### src/rtl/bounce_pos_reg_pkg.sv
// Shared types and constants for the bounce position register slice.
package bounce_pkg;

  typedef enum logic [1:0] {
    IDLE = 2'd0,
    RUN  = 2'd1,
    HALT = 2'd2
  } state_t;

  localparam logic DIR_MIN = 1'b0;
  localparam logic DIR_MAX = 1'b1;

  localparam logic BOUNCE = 1'b0;
  localparam logic WRAP   = 1'b1;

endpackage

### src/rtl/bounce_pos_reg_if.sv
// Control/status bundle between the game FSM (master) and bounce_pos_reg (slave).
// BOUNCE_CNT_EN adds the bounce_cnt status field.
interface bounce_pos_reg_if #(
  parameter int WIDTH  = 8,
  parameter int DIV_W  = 4,
  parameter int STEP_W = 3
);
  logic              sync;
  logic              load;
  logic [WIDTH-1:0]  load_pos;
  logic              load_dir;
  logic              start;
  logic              stop;
  logic              wrap_mode;
  logic [WIDTH-1:0]  min_pos;
  logic [WIDTH-1:0]  max_pos;
  logic [STEP_W-1:0] step;
  logic [DIV_W-1:0]  div;
  logic [WIDTH-1:0]  pos;
  logic              dir;
  logic              running;
  logic              edge_hit;
  logic              halted;
`ifdef BOUNCE_CNT_EN
  logic [7:0]        bounce_cnt;
`endif

  modport master (
    output sync, load, load_pos, load_dir, start, stop, wrap_mode,
           min_pos, max_pos, step, div,
`ifdef BOUNCE_CNT_EN
    input  bounce_cnt,
`endif
    input  pos, dir, running, edge_hit, halted
  );

  modport slave (
    input  sync, load, load_pos, load_dir, start, stop, wrap_mode,
           min_pos, max_pos, step, div,
`ifdef BOUNCE_CNT_EN
    output bounce_cnt,
`endif
    output pos, dir, running, edge_hit, halted
  );

endinterface

### src/rtl/bounce_pos_reg_tick_divider.sv
// Frame-tick edge detector plus speed divider; move_en pulses on every (div+1)-th tick while enabled.
module tick_divider #(
  parameter int DIV_W = 4
) (
  input  logic             clk,
  input  logic             reset,
  input  logic             sync,
  input  logic             en,
  input  logic             clr,
  input  logic [DIV_W-1:0] div,
  output logic             move_en
);

  logic             sync_q;
  logic [DIV_W-1:0] cnt;
  logic             tick;

  assign tick    = sync & ~sync_q;
  assign move_en = en & tick & (cnt == div);

  always_ff @(posedge clk) begin
    if (reset) begin
      sync_q <= 1'b0;
      cnt    <= '0;
    end else begin
      sync_q <= sync;
      if (clr)
        cnt <= '0;
      else if (en && tick)
        cnt <= (cnt == div) ? '0 : cnt + 1'b1;
    end
  end

endmodule

### src/rtl/bounce_pos_reg.sv
// 1-D position register with bounce/wrap limits, speed divider and IDLE/RUN/HALT control.
// BOUNCE_CNT_EN adds a saturating edge-hit counter on bus.bounce_cnt.
module bounce_pos_reg
  import bounce_pkg::*;
#(
  parameter int WIDTH  = 8,
  parameter int DIV_W  = 4,
  parameter int STEP_W = 3
) (
  input logic             clk,
  input logic             reset,
  bounce_pos_reg_if.slave bus
);

  state_t           state, state_nxt;
  logic [WIDTH-1:0] pos_q, pos_nxt;
  logic             dir_q, dir_nxt;
  logic             hit_q, hit_nxt;
  logic             halt_q, halt_nxt;
  logic             move_en;

  logic [WIDTH-1:0] step_w;
  logic [WIDTH:0]   up;
  logic [WIDTH:0]   floor_lim;
  logic [WIDTH-1:0] dn;
  logic [WIDTH-1:0] mv_pos;
  logic             mv_dir;
  logic             mv_hit;

  tick_divider #(.DIV_W(DIV_W)) u_div (
    .clk     (clk),
    .reset   (reset),
    .sync    (bus.sync),
    .en      (state == RUN),
    .clr     (bus.load),
    .div     (bus.div),
    .move_en (move_en)
  );

  assign step_w    = {{(WIDTH-STEP_W){1'b0}}, bus.step};
  assign up        = {1'b0, pos_q} + {1'b0, step_w};
  assign floor_lim = {1'b0, bus.min_pos} + {1'b0, step_w};
  assign dn        = pos_q - step_w;

  // Down-moves test pos < min+step so the subtraction never goes below zero.
  always_comb begin
    mv_pos = pos_q;
    mv_dir = dir_q;
    mv_hit = 1'b0;
    if (bus.min_pos == bus.max_pos) begin
      mv_pos = bus.min_pos;
      mv_hit = 1'b1;
      if (bus.wrap_mode == BOUNCE) mv_dir = ~dir_q;
    end else if (bus.step != '0) begin
      if (bus.wrap_mode == BOUNCE) begin
        if (dir_q == DIR_MAX) begin
          if (up >= {1'b0, bus.max_pos}) begin
            mv_pos = bus.max_pos; mv_dir = DIR_MIN; mv_hit = 1'b1;
          end else mv_pos = up[WIDTH-1:0];
        end else begin
          if ({1'b0, pos_q} < floor_lim) begin
            mv_pos = bus.min_pos; mv_dir = DIR_MAX; mv_hit = 1'b1;
          end else mv_pos = dn;
        end
      end else begin
        if (dir_q == DIR_MAX) begin
          if (up > {1'b0, bus.max_pos}) begin
            mv_pos = bus.min_pos; mv_hit = 1'b1;
          end else mv_pos = up[WIDTH-1:0];
        end else begin
          if ({1'b0, pos_q} < floor_lim) begin
            mv_pos = bus.max_pos; mv_hit = 1'b1;
          end else mv_pos = dn;
        end
      end
    end
  end

  always_comb begin
    state_nxt = state;
    pos_nxt   = pos_q;
    dir_nxt   = dir_q;
    hit_nxt   = 1'b0;
    halt_nxt  = 1'b0;
    if (bus.load) begin
      state_nxt = IDLE;
      dir_nxt   = bus.load_dir;
      if (bus.load_pos < bus.min_pos)      pos_nxt = bus.min_pos;
      else if (bus.load_pos > bus.max_pos) pos_nxt = bus.max_pos;
      else                                 pos_nxt = bus.load_pos;
    end else begin
      unique case (state)
        IDLE: if (bus.start) state_nxt = RUN;
        RUN: begin
          if (bus.stop) begin
            state_nxt = HALT;
            halt_nxt  = 1'b1;
          end else if (move_en) begin
            pos_nxt = mv_pos;
            dir_nxt = mv_dir;
            hit_nxt = mv_hit;
          end
        end
        HALT: state_nxt = HALT;
        default: state_nxt = IDLE;
      endcase
    end
  end

  always_ff @(posedge clk) begin
    if (reset) begin
      state  <= IDLE;
      pos_q  <= bus.min_pos;
      dir_q  <= DIR_MAX;
      hit_q  <= 1'b0;
      halt_q <= 1'b0;
    end else begin
      state  <= state_nxt;
      pos_q  <= pos_nxt;
      dir_q  <= dir_nxt;
      hit_q  <= hit_nxt;
      halt_q <= halt_nxt;
    end
  end

`ifdef BOUNCE_CNT_EN
  logic [7:0] bcnt_q;
  always_ff @(posedge clk) begin
    if (reset || bus.load)
      bcnt_q <= '0;
    else if (hit_nxt && bcnt_q != 8'hFF)
      bcnt_q <= bcnt_q + 8'd1;
  end
  assign bus.bounce_cnt = bcnt_q;
`endif

  assign bus.pos      = pos_q;
  assign bus.dir      = dir_q;
  assign bus.running  = (state == RUN);
  assign bus.edge_hit = hit_q;
  assign bus.halted   = halt_q;

endmodule

### src/flat_wrapper.sv
// flat-port wrapper written by rule: the top's interface ports become plain ports
module bounce_pos_reg_flat import bounce_pkg::*;
#(
  parameter int WIDTH  = 8,
  parameter int DIV_W  = 4,
  parameter int STEP_W = 3
)
  (clk, reset, bus_sync, bus_load, bus_load_pos, bus_load_dir, bus_start, bus_stop, bus_wrap_mode, bus_min_pos, bus_max_pos, bus_step, bus_div, bus_pos, bus_dir, bus_running, bus_edge_hit, bus_halted);
  bounce_pos_reg_if #(.WIDTH(WIDTH), .DIV_W(DIV_W), .STEP_W(STEP_W)) bus_i ();
  input logic clk;
  input logic reset;
  input wire logic [$bits(bus_i.sync)-1:0] bus_sync;
  input wire logic [$bits(bus_i.load)-1:0] bus_load;
  input wire logic [$bits(bus_i.load_pos)-1:0] bus_load_pos;
  input wire logic [$bits(bus_i.load_dir)-1:0] bus_load_dir;
  input wire logic [$bits(bus_i.start)-1:0] bus_start;
  input wire logic [$bits(bus_i.stop)-1:0] bus_stop;
  input wire logic [$bits(bus_i.wrap_mode)-1:0] bus_wrap_mode;
  input wire logic [$bits(bus_i.min_pos)-1:0] bus_min_pos;
  input wire logic [$bits(bus_i.max_pos)-1:0] bus_max_pos;
  input wire logic [$bits(bus_i.step)-1:0] bus_step;
  input wire logic [$bits(bus_i.div)-1:0] bus_div;
  output wire logic [$bits(bus_i.pos)-1:0] bus_pos;
  output wire logic [$bits(bus_i.dir)-1:0] bus_dir;
  output wire logic [$bits(bus_i.running)-1:0] bus_running;
  output wire logic [$bits(bus_i.edge_hit)-1:0] bus_edge_hit;
  output wire logic [$bits(bus_i.halted)-1:0] bus_halted;
  assign bus_i.sync = bus_sync;
  assign bus_i.load = bus_load;
  assign bus_i.load_pos = bus_load_pos;
  assign bus_i.load_dir = bus_load_dir;
  assign bus_i.start = bus_start;
  assign bus_i.stop = bus_stop;
  assign bus_i.wrap_mode = bus_wrap_mode;
  assign bus_i.min_pos = bus_min_pos;
  assign bus_i.max_pos = bus_max_pos;
  assign bus_i.step = bus_step;
  assign bus_i.div = bus_div;
  assign bus_pos = bus_i.pos;
  assign bus_dir = bus_i.dir;
  assign bus_running = bus_i.running;
  assign bus_edge_hit = bus_i.edge_hit;
  assign bus_halted = bus_i.halted;
  bounce_pos_reg #(.WIDTH(WIDTH), .DIV_W(DIV_W), .STEP_W(STEP_W)) u_core (.clk(clk), .reset(reset), .bus(bus_i));
endmodule
### config.mk
export PLATFORM = asap7
export DESIGN_NAME = bounce_pos_reg_flat
export DESIGN_NICKNAME = d
export VERILOG_FILES = /design/src/rtl/bounce_pos_reg_pkg.sv /design/src/rtl/bounce_pos_reg_if.sv /design/src/rtl/bounce_pos_reg_tick_divider.sv /design/src/rtl/bounce_pos_reg.sv /design/src/flat_wrapper.sv
export SDC_FILE = /design/constraint.sdc
export NUM_CORES = 1
export LEC_CHECK = 0
export BUFFER_PORTS_ARGS = -buffer_cell BUFx4_ASAP7_75t_R
export CORE_ASPECT_RATIO = 0.8
export CORE_MARGIN = 1
export CORE_UTILIZATION = 40
export CORNER = BC
export CTS_CLUSTER_SIZE = 14
export DETAILED_ROUTE_END_ITERATION = 6
export PLACE_DENSITY = 0.57
export SETUP_SLACK_MARGIN = 5.0
export SLEW_MARGIN = 20
export SYNTH_ARGS = -nofsm -noshare
export SYNTH_HDL_FRONTEND = slang
export SYNTH_SLANG_ARGS = --single-unit
### constraint.sdc
# times in ps, capacitances in fF
create_clock -name clk -period 420 [get_ports clk]
set_input_delay 21 -clock clk [delete_from_list [all_inputs] [get_ports clk]]
set_output_delay 21 -clock clk [all_outputs]
set_load 5 [all_outputs]
==> results.txt, run 1 <==
The run finished with clean final reports. The first routing iteration left 172 violations. The synthesized netlist contains 44 unique library cells.

IR analysis of the VDD net gives a maximum drop of 1.71 mV. The critical path starts at u_core.bus.pos[0]. The most used routing layer in global routing is M2. The commonest register cell after synthesis is DFFHQNx1. The category of the critical setup timing path was register to register. The pin count of the biggest net entering global routing is 22. After detailed routing, the number of remaining DRC violations is 0. Dividing the synthesized area by the synthesized cell count gives 0.111 um2. Across all hold checks on the routed design, the worst slack comes to 4.69 ps.

The flip-flop and latch count after synthesis came out at 18. The repair_antennas step left the layout with diodes totalling 0. Setup repair after global routing left no endpoint under its margin. At the pin with the least slew margin, the transition time is 115 ps.

The total overflow left after global routing is 0. The die span in x works out to 15.2 um. The first global-routing pass estimated 2520 um of wire. The starting utilization of the core area was 0.414; the clock transition at the registers of the reported paths was 18 ps.

The tree is rooted in a BUFx4. The min-delay analysis places its worst path in the category primary input to register. For the via count of the first global-routing pass, the log shows 4531. After the last flow step, the layout net total stands at 570. The worst setup path is captured at a register. The max-slew headroom at the worst pin came out at 0.641. The quantity of I/O buffers inserted on ports was 50; the die height was 12.6 um.

With fillers left out, the area of the finished cells amounts to 60.8 um2. TritonCTS built the clock tree. The count of vias placed by the detailed router was 5219. The tools report the H-tree depth as 1.

At the worst endpoint, the required time is 460 ps. The logs give 0 for the final count of hold timing violations and 2.41 ps for the clock skew. For this block, the routed nets add up to 1680 um of wire.

The logs give 56.0 um2 for the post-synth design cell area and 0.104 for the overall global routing resource usage. The total clock sinks was 18. The fraction of the cycle the final worst path needs is 0.917.

Data arrives at the worst endpoint at 425 ps. After routing, the total negative slack on setup checks comes to 0 ps. The wire-length estimate of the detail-placed layout is 1300 um.

Power spread over the standard cell area amounts to 9090 nW/um2. The core region is 135 um2. The largest fanout on the critical path was 12; the area of the die was 192 um2. When the netlist entered floorplanning its net count stood at 546. The congestion estimate from routability-driven global placement came to 0.642. After detailed routing, the number of vias per cell comes to 8.67. Max-cap violations in this run came to 0. In this run the most critical hold path is launched from reset. The run gives 503 as the synthesized netlist cell count. The critical path startpoint category is a register.

The M3 demand-to-capacity share in global routing is 0.199, and the share of synthesized flip-flops with an asynchronous set or reset is 0. For the setup fix buffers added after clock tree synthesis, the log shows 0. The logs give 4 for the count of TritonRoute iterations in the first routing pass and 0 for the remaining antenna violation count after routing. For the number of warnings reported in the yosys synthesis log, the log shows 1. The run gives 0.267 as the global-route M2 utilization.

The M4 usage in global routing was 0.0262. Dividing the detail-routed wire length by the instance count gives 2.79 um. Number of rows created at floorplan: 38. The number of clock buffers added by TritonCTS is 3. Number of setup violations in the final report: 0. The worst register-to-register path begins at u_core.bus.pos[0]. For the sequential area share after synthesis, the log shows 0.0938. The share of layout cells above drive strength 1 works out to 0.432. No sink is reached through more buffers than the 2 on the longest clock path.

From synthesis to final layout, the design area changed by 8.67%. The logs give 0.0404 uW for the leakage component of the power and 40 ps for the worst-skew pair later-pin latency. Final max-slew violation count: 0. The post-route minimum period was 385 ps. Once placement finished, the instance area stood at 60.3 um2. For this run, the top clock speed supported by timing is 2600 MHz. 51 I/O pins were placed.
placed cells by master, fill, tap and decap left out, types with 8 or more instances in the layout:
master     n
OA21x2    37
NOR2x1    20
INVx1     48
AO211x2    8
AND2x2    28
OR2x2      9
AO21x1    22
AND3x1    48
AO221x1    9
XOR2x2    14
BUFx4     53
OR4x1     12
XNOR2x2   21
AND4x1    16
NAND2x1   28
OA211x2   21
OAI21x1    8
DFFHQNx1  18
OR3x1     30
through the flow:
stage / setup slack, ps / utilization / power, uW / cells
floorplan: 42.0 / - / 446 / 503
global placement: 42.0 / 0.446 / 502 / 596
detailed placement: 33.8 / 0.446 / 503 / 596
CTS: 39.7 / 0.450 / 550 / 602
global route: 24.8 / 0.450 / 569 / 602
finish: 34.9 / 0.450 / 553 / 602
routing by layer:
layer | up-vias | wire length [um]
M1 | 1881 | -
M2 | 2834 | 679
M3 | 467 | 772
M4 | 37 | 196
M5 | 0 | 34
M6 | 0 | 0
M7 | - | 0
layout make-up:
type	instances	area, um2
Timing Repair Buffer	55	5.51
Fill cell	738	74.4
Tap cell	76	2.22
Inverter	53	2.43
Sequential cell	18	5.25
Multi-Input combinational cell	396	45.0
Clock buffer	4	0.423
path summary, 6_finish.rpt:
path | slack, ps | to | cells after the start
min reg2reg | 40 | u_core.state[0] | 1
max | 35 | u_core.bus.pos[2] | 13
min | 5 | u_core.bus.pos[6] | 2
max reg2reg | 35 | u_core.bus.pos[2] | 13
kinds of logic after synthesis:
kind of cell | Yosys count | share of synthesized area
buf+inv | 89 | 0.102
flops | 18 | 0.0938
xor+xnor | 36 | 0.103
simple gates | 203 | 0.335
compound gates | 146 | 0.335
fa+ha+maj | 11 | 0.0310
synthesized netlist by cell type (2+ instances only):
cell type | number | area [um2]
AOI211x1 | 3 | 0.525
NOR2x1 | 20 | 1.75
BUFx6f | 7 | 1.02
AO221x1 | 9 | 1.31
AO21x1 | 22 | 1.92
AOI221x1 | 5 | 1.02
OA31x2 | 3 | 0.656
AND5x1 | 2 | 0.233
AND3x1 | 48 | 4.20
OAI21x1 | 8 | 0.933
FAx1 | 4 | 0.816
AND4x1 | 16 | 1.63
AO22x1 | 4 | 0.525
OR3x1 | 30 | 2.62
NAND2x1 | 28 | 2.45
OR2x2 | 9 | 0.787
OA211x2 | 21 | 2.45
XOR2x2 | 14 | 2.25
OR4x1 | 12 | 1.22
BUFx2 | 22 | 1.60
INVx2 | 4 | 0.233
AND2x2 | 28 | 2.45
AOI21x1 | 4 | 0.467
OR5x1 | 7 | 0.816
INVx1 | 48 | 2.10
DFFHQNx1 | 18 | 5.25
AOI22x1 | 4 | 0.583
AO211x2 | 8 | 1.87
XNOR2x2 | 21 | 3.37
AO32x1 | 4 | 0.467
BUFx3 | 5 | 0.437
OA21x2 | 37 | 3.78
AO222x2 | 3 | 0.525
MAJx2 | 7 | 0.919
OA222x2 | 3 | 0.525
OA22x2 | 6 | 0.875
BUFx4f | 2 | 0.233
registers in the layout, indices dropped and copies added (netlist names):
register	flops
u_core.bus.dir	1
u_core.bus.halted	1
u_core.bus.pos	8
u_core.state	2
u_core.u_div.cnt	4
u_core.bus.edge_hit	1
u_core.u_div.sync_q	1
worst max-delay path: stages (launching register included):
cell and delay, ps:
DFFHQNx1 51, INVx2 16, AND2x2 21, FAx1 32, INVx1 13, MAJx2 22, AO221x1 31, AND2x2 23
AOI221x1 23, NOR2x1 40, AO21x1 38, AND3x1 18, OR5x1 27, OA211x2 26
report_power, final:
part | switching [uW] | internal (uW) | total [uW] | leakage [uW]
sequential | 18.1 | 75.2 | 93.4 | 0.00284
combinational | 212 | 201 | 412 | 0.0373
clock | 24.6 | 22.9 | 47.5 | 0.000315
what timing repair did:
| action | in CTS | in global routing |
|---|---|---|
| hold endpoints to repair | 2 | 0 |
| gates resized for setup | 0 | 0 |
| hold buffers | 2 | 0 |
Power figures use the tool's default switching activity.
==> run 2, diff against run 1 <==
- ABC_AREA: default -> 1
==> run 2 against run 1 <==
Effect of this change: worst setup slack improved by 2.1 ps; final cell count increased by 17%; sequential cell count unchanged; highest routed layer unchanged; count of clock-buffer cells in the layout is the same; core utilization fell by 0.61 points; critical endpoint is now u_core.bus.pos[3].
==> results.txt, run 2 <==
The flow ran to the end, and the final reports show no timing, DRC or antenna violations. The final count of hold timing violations came out at 0. For the worst hold margin, the log shows 8.01 ps. The maximum resistive drop on vdd came out at 1.74 mV.

The sequential area share after synthesis is 0.0836. By instance count, the leading cell after synthesis is NAND2x1. Share of layout cells above drive strength 1: 0.255. The peak per-stage delay on the critical path came out at 60 ps.

Once layout is complete, the cells apart from fillers number 702. The analysis attributes to net switching a power of 303 uW. For the area taken by flip-flops and latches, the log shows 5.25 um2. Traced cell by cell, the critical path runs through NOR2x1 > FAx1 > INVx1 > MAJx2 > NAND2x2 > NOR2x2 > NAND2x1 > NAND2x2 > NAND2x1 > AND2x4 > OAI21x1 > AOI21x1 > BUFx3 > NAND2x1 > NAND2x1 > AOI21x1 > NAND2x1 > AOI21x1 > OAI21x1 > NAND2x2.

Detailed routing placed a total of 684 um of wire on M3. The number of buffers and inverters on the critical path is 2. After detailed routing, the M4 layer carries 182 um of wire. After detailed routing, the number of remaining DRC violations is 0. In this design, the largest share of critical-path delay is due to simple AND/OR/NAND/NOR gates. For the overall global routing resource usage, the log shows 0.0946. Internal power comes to 253 uW.

During placement, the flow inserted port buffers numbering 50. Counting I/O delays and the setup requirement, the final critical path takes 383 ps. Starting utilization of the core area: 0.407.

The library cell used most frequently in the layout, excluding fill and tap cells, is NAND2x1. 51 I/O pins were placed. The switching share of power was 0.544. Setup repair after global routing left no endpoint under its margin. Data arrives at the worst endpoint at 425 ps.

The overall power of the completed layout is 556 uW. For this design the ratio of total power to cell area is 8120 nW/um2. The commonest cells after synthesis are NAND2x1, OAI21x1, INVx1. Number of rows created at floorplan: 41. The standard cell core area was 154 um2.

In the post-synthesis netlist, the biggest area contributors are OAI21x1, NAND2x1, AOI21x1. For this block, the routed nets add up to 1640 um of wire. Share of synthesized flip-flops with an asynchronous set or reset: 0. At the later pin of the worst-skew pair, clock insertion delay measures 41 ps.

The max-slew headroom at the worst pin is 0.463, and the fraction of the cycle the final worst path needs is 0.912. Counting every sink on the clock net gives 18. The tools report the number of filler cells placed in the layout as 862. The dominant cell type by area after synthesis was OAI21x1. Synthesis produced a netlist with a net count of 632.

Mean number of vias per cell: 7.29. In the synthesized netlist the dominant register cell turns out to be DFFHQNx1. The area of the die is 211 um2, and the residual overflow from global routing is 0. The cell repeated most along the worst path was NAND2x1.

Max-cap violations in this run came to 0. Synthesis inferred 18 register bits. The kind of capture point of the worst setup path was a register. TritonCTS built the clock tree.

After synthesis, the netlist uses 36 different library cells. The die is 16.0 um wide. The pin slew with the least headroom to its limit works out to 172 ps. The synthesized netlist occupies a cell area of 62.8 um2. No sink is reached through more buffers than the 2 on the longest clock path. The critical path in this run is classified as register to register. The largest fanout on the critical path came out at 17. The root cell of the clock tree is BUFx4. The run gives 0 as the number of setup violations in the final report. Once detail routing completed, the nets flagged for antenna violations numbered 0.

The post-detailed-placement half-perimeter wirelength was 1350 um. The worst hold path belongs to the class primary input to register. Sum of routed wire segments on M2: 736 um. At the end of the flow, the number of nets in the layout was 664. Entering global routing, the biggest net connects 21 pins. The register with the most flip-flops in the layout has 8 of them. The logs give 0.159 for the part of the power in registers and 4657 for the via count of the first global-routing pass. The run gives 0.444 as the post-layout utilization of the core. The repair_antennas step left the layout with diodes totalling 0. The floorplan step set the die height to 13.2 um.

The slowest cell on the critical path is DFFHQNx1. The clock transition at the registers of the reported paths was 19 ps; the multi-input logic area was 50.5 um2. The count of vias placed by the detailed router is 5120, and the count of TritonRoute iterations in the first routing pass is 3.

The TritonCTS buffer count came out at 3. The portion of synthesized cell area occupied by the leading cell type works out to 0.139. For this design the static power due to leakage is 0.0418 uW.

Timing would allow up to 2610 MHz. The share of total power in combinational logic was 0.754; the count of instances resized after the clock tree is built was 0. Each instance of the synthesized netlist takes up on average 0.107 um2.

The final max-slew violation count is 0. For the worst setup path, the data required time is 462 ps. Counting tap cells, the placed design contains a total of 696 instances.

The critical path startpoint category was a register. The first global-routing pass estimated 2550 um of wire. The synthesized netlist cell count was 589; the H-tree depth was 1.

The clock network power share came out at 0.087. Across the routed clock network, the largest skew measured is 2.38 ps. The final-layout setup total negative slack was 0 ps. The run gives 116 as the initial detailed-routing violation count. The number of warnings reported in the yosys synthesis log was 1.

The last weighted congestion value of the routability-driven placer was 0.607; the area growth from synthesis to final layout was 8.98%. The detail-routed net length per standard cell works out to 2.34 um. The library cells used most frequently in the layout, excluding fill and tap cells, are NAND2x1, OAI21x1, INVx1.
run 2: final cells by class:
type | count | area share
multi-input combinational | 453 | 0.737
timing repair buffer | 58 | 0.0843
sequential | 18 | 0.0767
inverter | 87 | 0.0605
tap | 82 | 0.0349
clock buffer | 4 | 0.00618
run 2: power groups by stage:
stage / logic [uW] / clock network, uW / registers [uW]
CTS: 419 / 48.5 / 88.4
finish: 419 / 48.6 / 88.5
detailed placement: 417 / 0 / 90.6
global route: 437 / 50.4 / 89.2
global placement: 416 / 0 / 90.5
floorplan: 378 / 0 / 78.2
run 2: kinds of logic after synthesis:
kind of cell,after synthesis,share of synthesized area
AO/OA/AOI/OAI,191,0.353
buffers and inverters,118,0.113
adder cells (fa/ha/maj),9,0.0234
XOR/XNOR,30,0.0766
flip-flops,18,0.0836
AND/OR/NAND/NOR,223,0.350
run 2: worst paths after layout:
path / from / to / slack (ps) / depth (start not counted)
hold reg to reg: u_core.bus.dir / u_core.bus.dir / 46 / 1
setup / recovery: u_core.bus.pos[0] / u_core.bus.pos[3] / 37 / 20
setup reg to reg: u_core.bus.pos[0] / u_core.bus.pos[3] / 37 / 20
hold / removal: bus_stop / u_core.bus.halted / 8 / 3
run 2: through the flow:
stage | setup WS [ps] | cell area [um2]
2_1_floorplan | 47.8 | 62.8
3_3_place_gp | 39.8 | 67.9
3_5_place_dp | 39.9 | 67.9
4_1_cts | 43.9 | 68.5
5_1_grt | 23.2 | 68.5
6_report | 37.0 | 68.5
run 2: worst min-delay path, delay by kind of cell:
| family | cells | cell delay (ps) |
|---|---|---|
| buffers and inverters | 2 | 28 |
| AND/OR/NAND/NOR | 1 | 11 |
run 2: routing by layer:
layer,share of wire,global-route usage,up-vias
M1,-,-,1970
M2,0.45,0.257,2817
M3,0.42,0.161,294
M4,0.11,0.0261,39
M5,0.023,0.0191,0
M6,0,0,0
M7,0,0,-
run 2: what timing repair did:
action | 4_1_cts | 5_1_grt
hold buffers | 2 | 0
setup buffers | 0 | 0
hold endpoints to repair | 2 | 0
==> run 3, diff against run 2 <==
--- a/config.mk
+++ b/config.mk
@@ -9,5 +9,5 @@
 export BUFFER_PORTS_ARGS = -buffer_cell BUFx4_ASAP7_75t_R
 export CORE_ASPECT_RATIO = 0.8
-export CORE_MARGIN = 1
+export CORE_MARGIN = 1.5
 export CORE_UTILIZATION = 40
 export CORNER = BC
==> constraint.sdc (replaced) <==
# times in ps, capacitances in fF
create_clock -name clk -period 420 [get_ports clk]
set_input_delay 21 -clock clk [delete_from_list [all_inputs] [get_ports clk]]
set_output_delay 21 -clock clk [all_outputs]
set_load 10 [all_outputs]
==> run 3 against run 2 <==
Effect of this change: final cell count is the same; sequential power is essentially flat; register-to-register slack gained 5 ps; combinational power grew 2%; die area grew 14%; fmax grew 1.3%; via count shrank 0.64%; routed wire length grew 0.55%; count of clock-buffer cells in the layout is the same; total power grew 1.6%.
==> results.txt, run 3 (synthesized netlist as in run 2, its figures left out) <==
The flow ran to the end, and the final reports show no timing, DRC or antenna violations. At the pin with the least slew margin, the transition time is 173 ps. TritonCTS built the clock tree. The path depth of the worst reg2reg path is 19, and the overall global routing resource usage is 0.0832. The number of setup violations in the final report came out at 0. The via count of the first global-routing pass is 4589.

The final max-slew violation count was 0; the area taken by flip-flops and latches was 5.25 um2. The clock skew is 2.76 ps. The top cell types in the final layout, fill and taps aside, are NAND2x1, OAI21x1, INVx1. The H-tree depth was 1. Setup repair after global routing left no endpoint under its margin. The run gives 0 ps as the final-layout setup total negative slack. For the worst-skew pair, the clock arrives at the later sink with an insertion delay of 41 ps.

The number of clock buffers added by TritonCTS is 3. The final count of hold timing violations came out at 0. Counting instances, the worst hold path has a depth of 3.

The floorplan step defined a die boundary enclosing 242 um2. The tools report the diode insertion count for antenna repair as 0. The filler cells instantiated in the layout total 852. The congestion estimate from routability-driven global placement came to 0.586.

The net count of the finished layout is 664. The logs give 18 for the total clock sinks and 51 for the number of primary I/O pins. The tools report the residual overflow from global routing as 0. The first detailed-routing pass ran for 4 iterations. The origin of the worst setup path is u_core.bus.pos[0].

Dividing the detail-routed via count by the number of cells gives 7.25. The tool flagged a number of max-cap violations equal to 0. Detailed placement finished with a half-perimeter wire length of 1360 um. The arrival time of the worst setup path was 411 ps.

The maximum resistive drop on vdd came out at 1.55 mV. The die is 14.2 um tall. Kind of capture point of the worst setup path: a register. The library cell used most frequently in the layout, excluding fill and tap cells, is NAND2x1. The floorplan step set the die width to 17.0 um. The run gives 0.458 as the max-slew headroom at the worst pin.

Along the worst path, the maximum fanout reaches 9. Row generation in the floorplan step produced 41 rows. The startpoint identified for the worst hold timing path is bus_stop.

By startpoint and endpoint, the worst setup path is classified as register to register. Wires add up to 1650 um. The core region is 155 um2.

Total power per unit cell area: 8250 nW/um2. The logs give 0.406 for the starting utilization of the core area and 0 for the number of DRC violations after detailed routing. The tools report the setup fix buffers added after clock tree synthesis as 0.

The run gives 0 as the remaining antenna violation count after routing. The worst register-to-register path begins at u_core.bus.pos[0]. Quantity of I/O buffers inserted on ports: 50. The clock transition at the registers of the reported paths is 19 ps, and the detail-routed net length per standard cell is 2.35 um. For this block, the initial DRC count from the detailed router was 51. The smallest clock period supported by the final layout is computed as 378 ps. The area growth from synthesis to final layout is 8.98%, and the required time of the critical path is 453 ps.

In this run the worst hold path is classified as primary input to register. Root cell of the clock tree: BUFx4. The share of layout cells above drive strength 1 was 0.255. For the count of hold buffers inserted by post-cts repair, the log shows 2. For the post-layout utilization of the core, the log shows 0.442.

The tools report the critical path startpoint category as a register. The multi-input logic area is 50.5 um2, and the deepest clock path buffer count is 2. The global-route wire length before repair is 2490 um. The fraction of the cycle the final worst path needs was 0.900. The flip-flop count of the largest register after layout works out to 8.

For this design the static power due to leakage is 0.0418 uW. Entering global routing, the biggest net connects 21 pins. For the count of vias placed by the detailed router, the log shows 5087. The run gives 0 as the count of instances resized after the clock tree is built. Timing would allow up to 2640 MHz.
-- run 3: layout make-up --
cell class / count / area share
multi-input cells: 453 / 0.737
repair buffers: 58 / 0.0843
clock buffers: 4 / 0.00618
well taps: 82 / 0.0349
flip-flops and latches: 18 / 0.0767
inverters: 87 / 0.0605
-- run 3: worst max-delay path, cell delays in order, from the launching register on --
cell and delay, ps:
DFFHQNx1 60, NOR2x1 20, FAx1 31, INVx1 12, MAJx2 24, NAND2x2 12
NOR2x2 10, NAND2x1 20, NAND3x1 14, NAND2x1 16, INVx1 13, NAND2x1 18
INVx2 22, NOR2x2 27, NAND2x1 12, AOI21x1 11, NOR2x1 12, AOI21x1 11
OAI21x1 11, NAND2x2 8
-- run 3: metrics by stage --
step	setup WS [ps]	area (um2)	instances	hold WS [ps]	power [uW]
2_1_floorplan	41.7	62.8	589	21.0	466
6_report	41.8	68.5	702	8.30	565
5_1_grt	26.3	68.5	702	6.98	586
3_3_place_gp	40.5	67.9	696	40.0	516
4_1_cts	45.4	68.5	702	7.45	566
3_5_place_dp	41.0	67.9	696	40.3	517
-- run 3: report_power, final --
group / switching (uW) / internal [uW] / leakage [uW] / total (uW)
Sequential: 16.6 / 71.8 / 0.00283 / 88.4
Combinational: 270 / 159 / 0.0386 / 429
Clock: 24.5 / 22.9 / 0.000315 / 47.4
-- run 3: routing by layer --
metal	wire, um	part of all wire	vias to the layer above	track usage
M1	-	-	1970	-
M2	746	0.45	2788	0.222
M3	693	0.42	297	0.144
M4	169	0.10	32	0.0229
M5	40	0.024	0	0.0165
M6	0	0	0	0
M7	0	0	-	0
-- run 3: final timing paths --
| check | endpoint | slack, ps |
|---|---|---|
| hold / removal | u_core.bus.halted | 8 |
| setup reg to reg | u_core.bus.pos[3] | 42 |
| hold reg to reg | u_core.bus.dir | 45 |
| setup / recovery | u_core.bus.pos[3] | 42 |
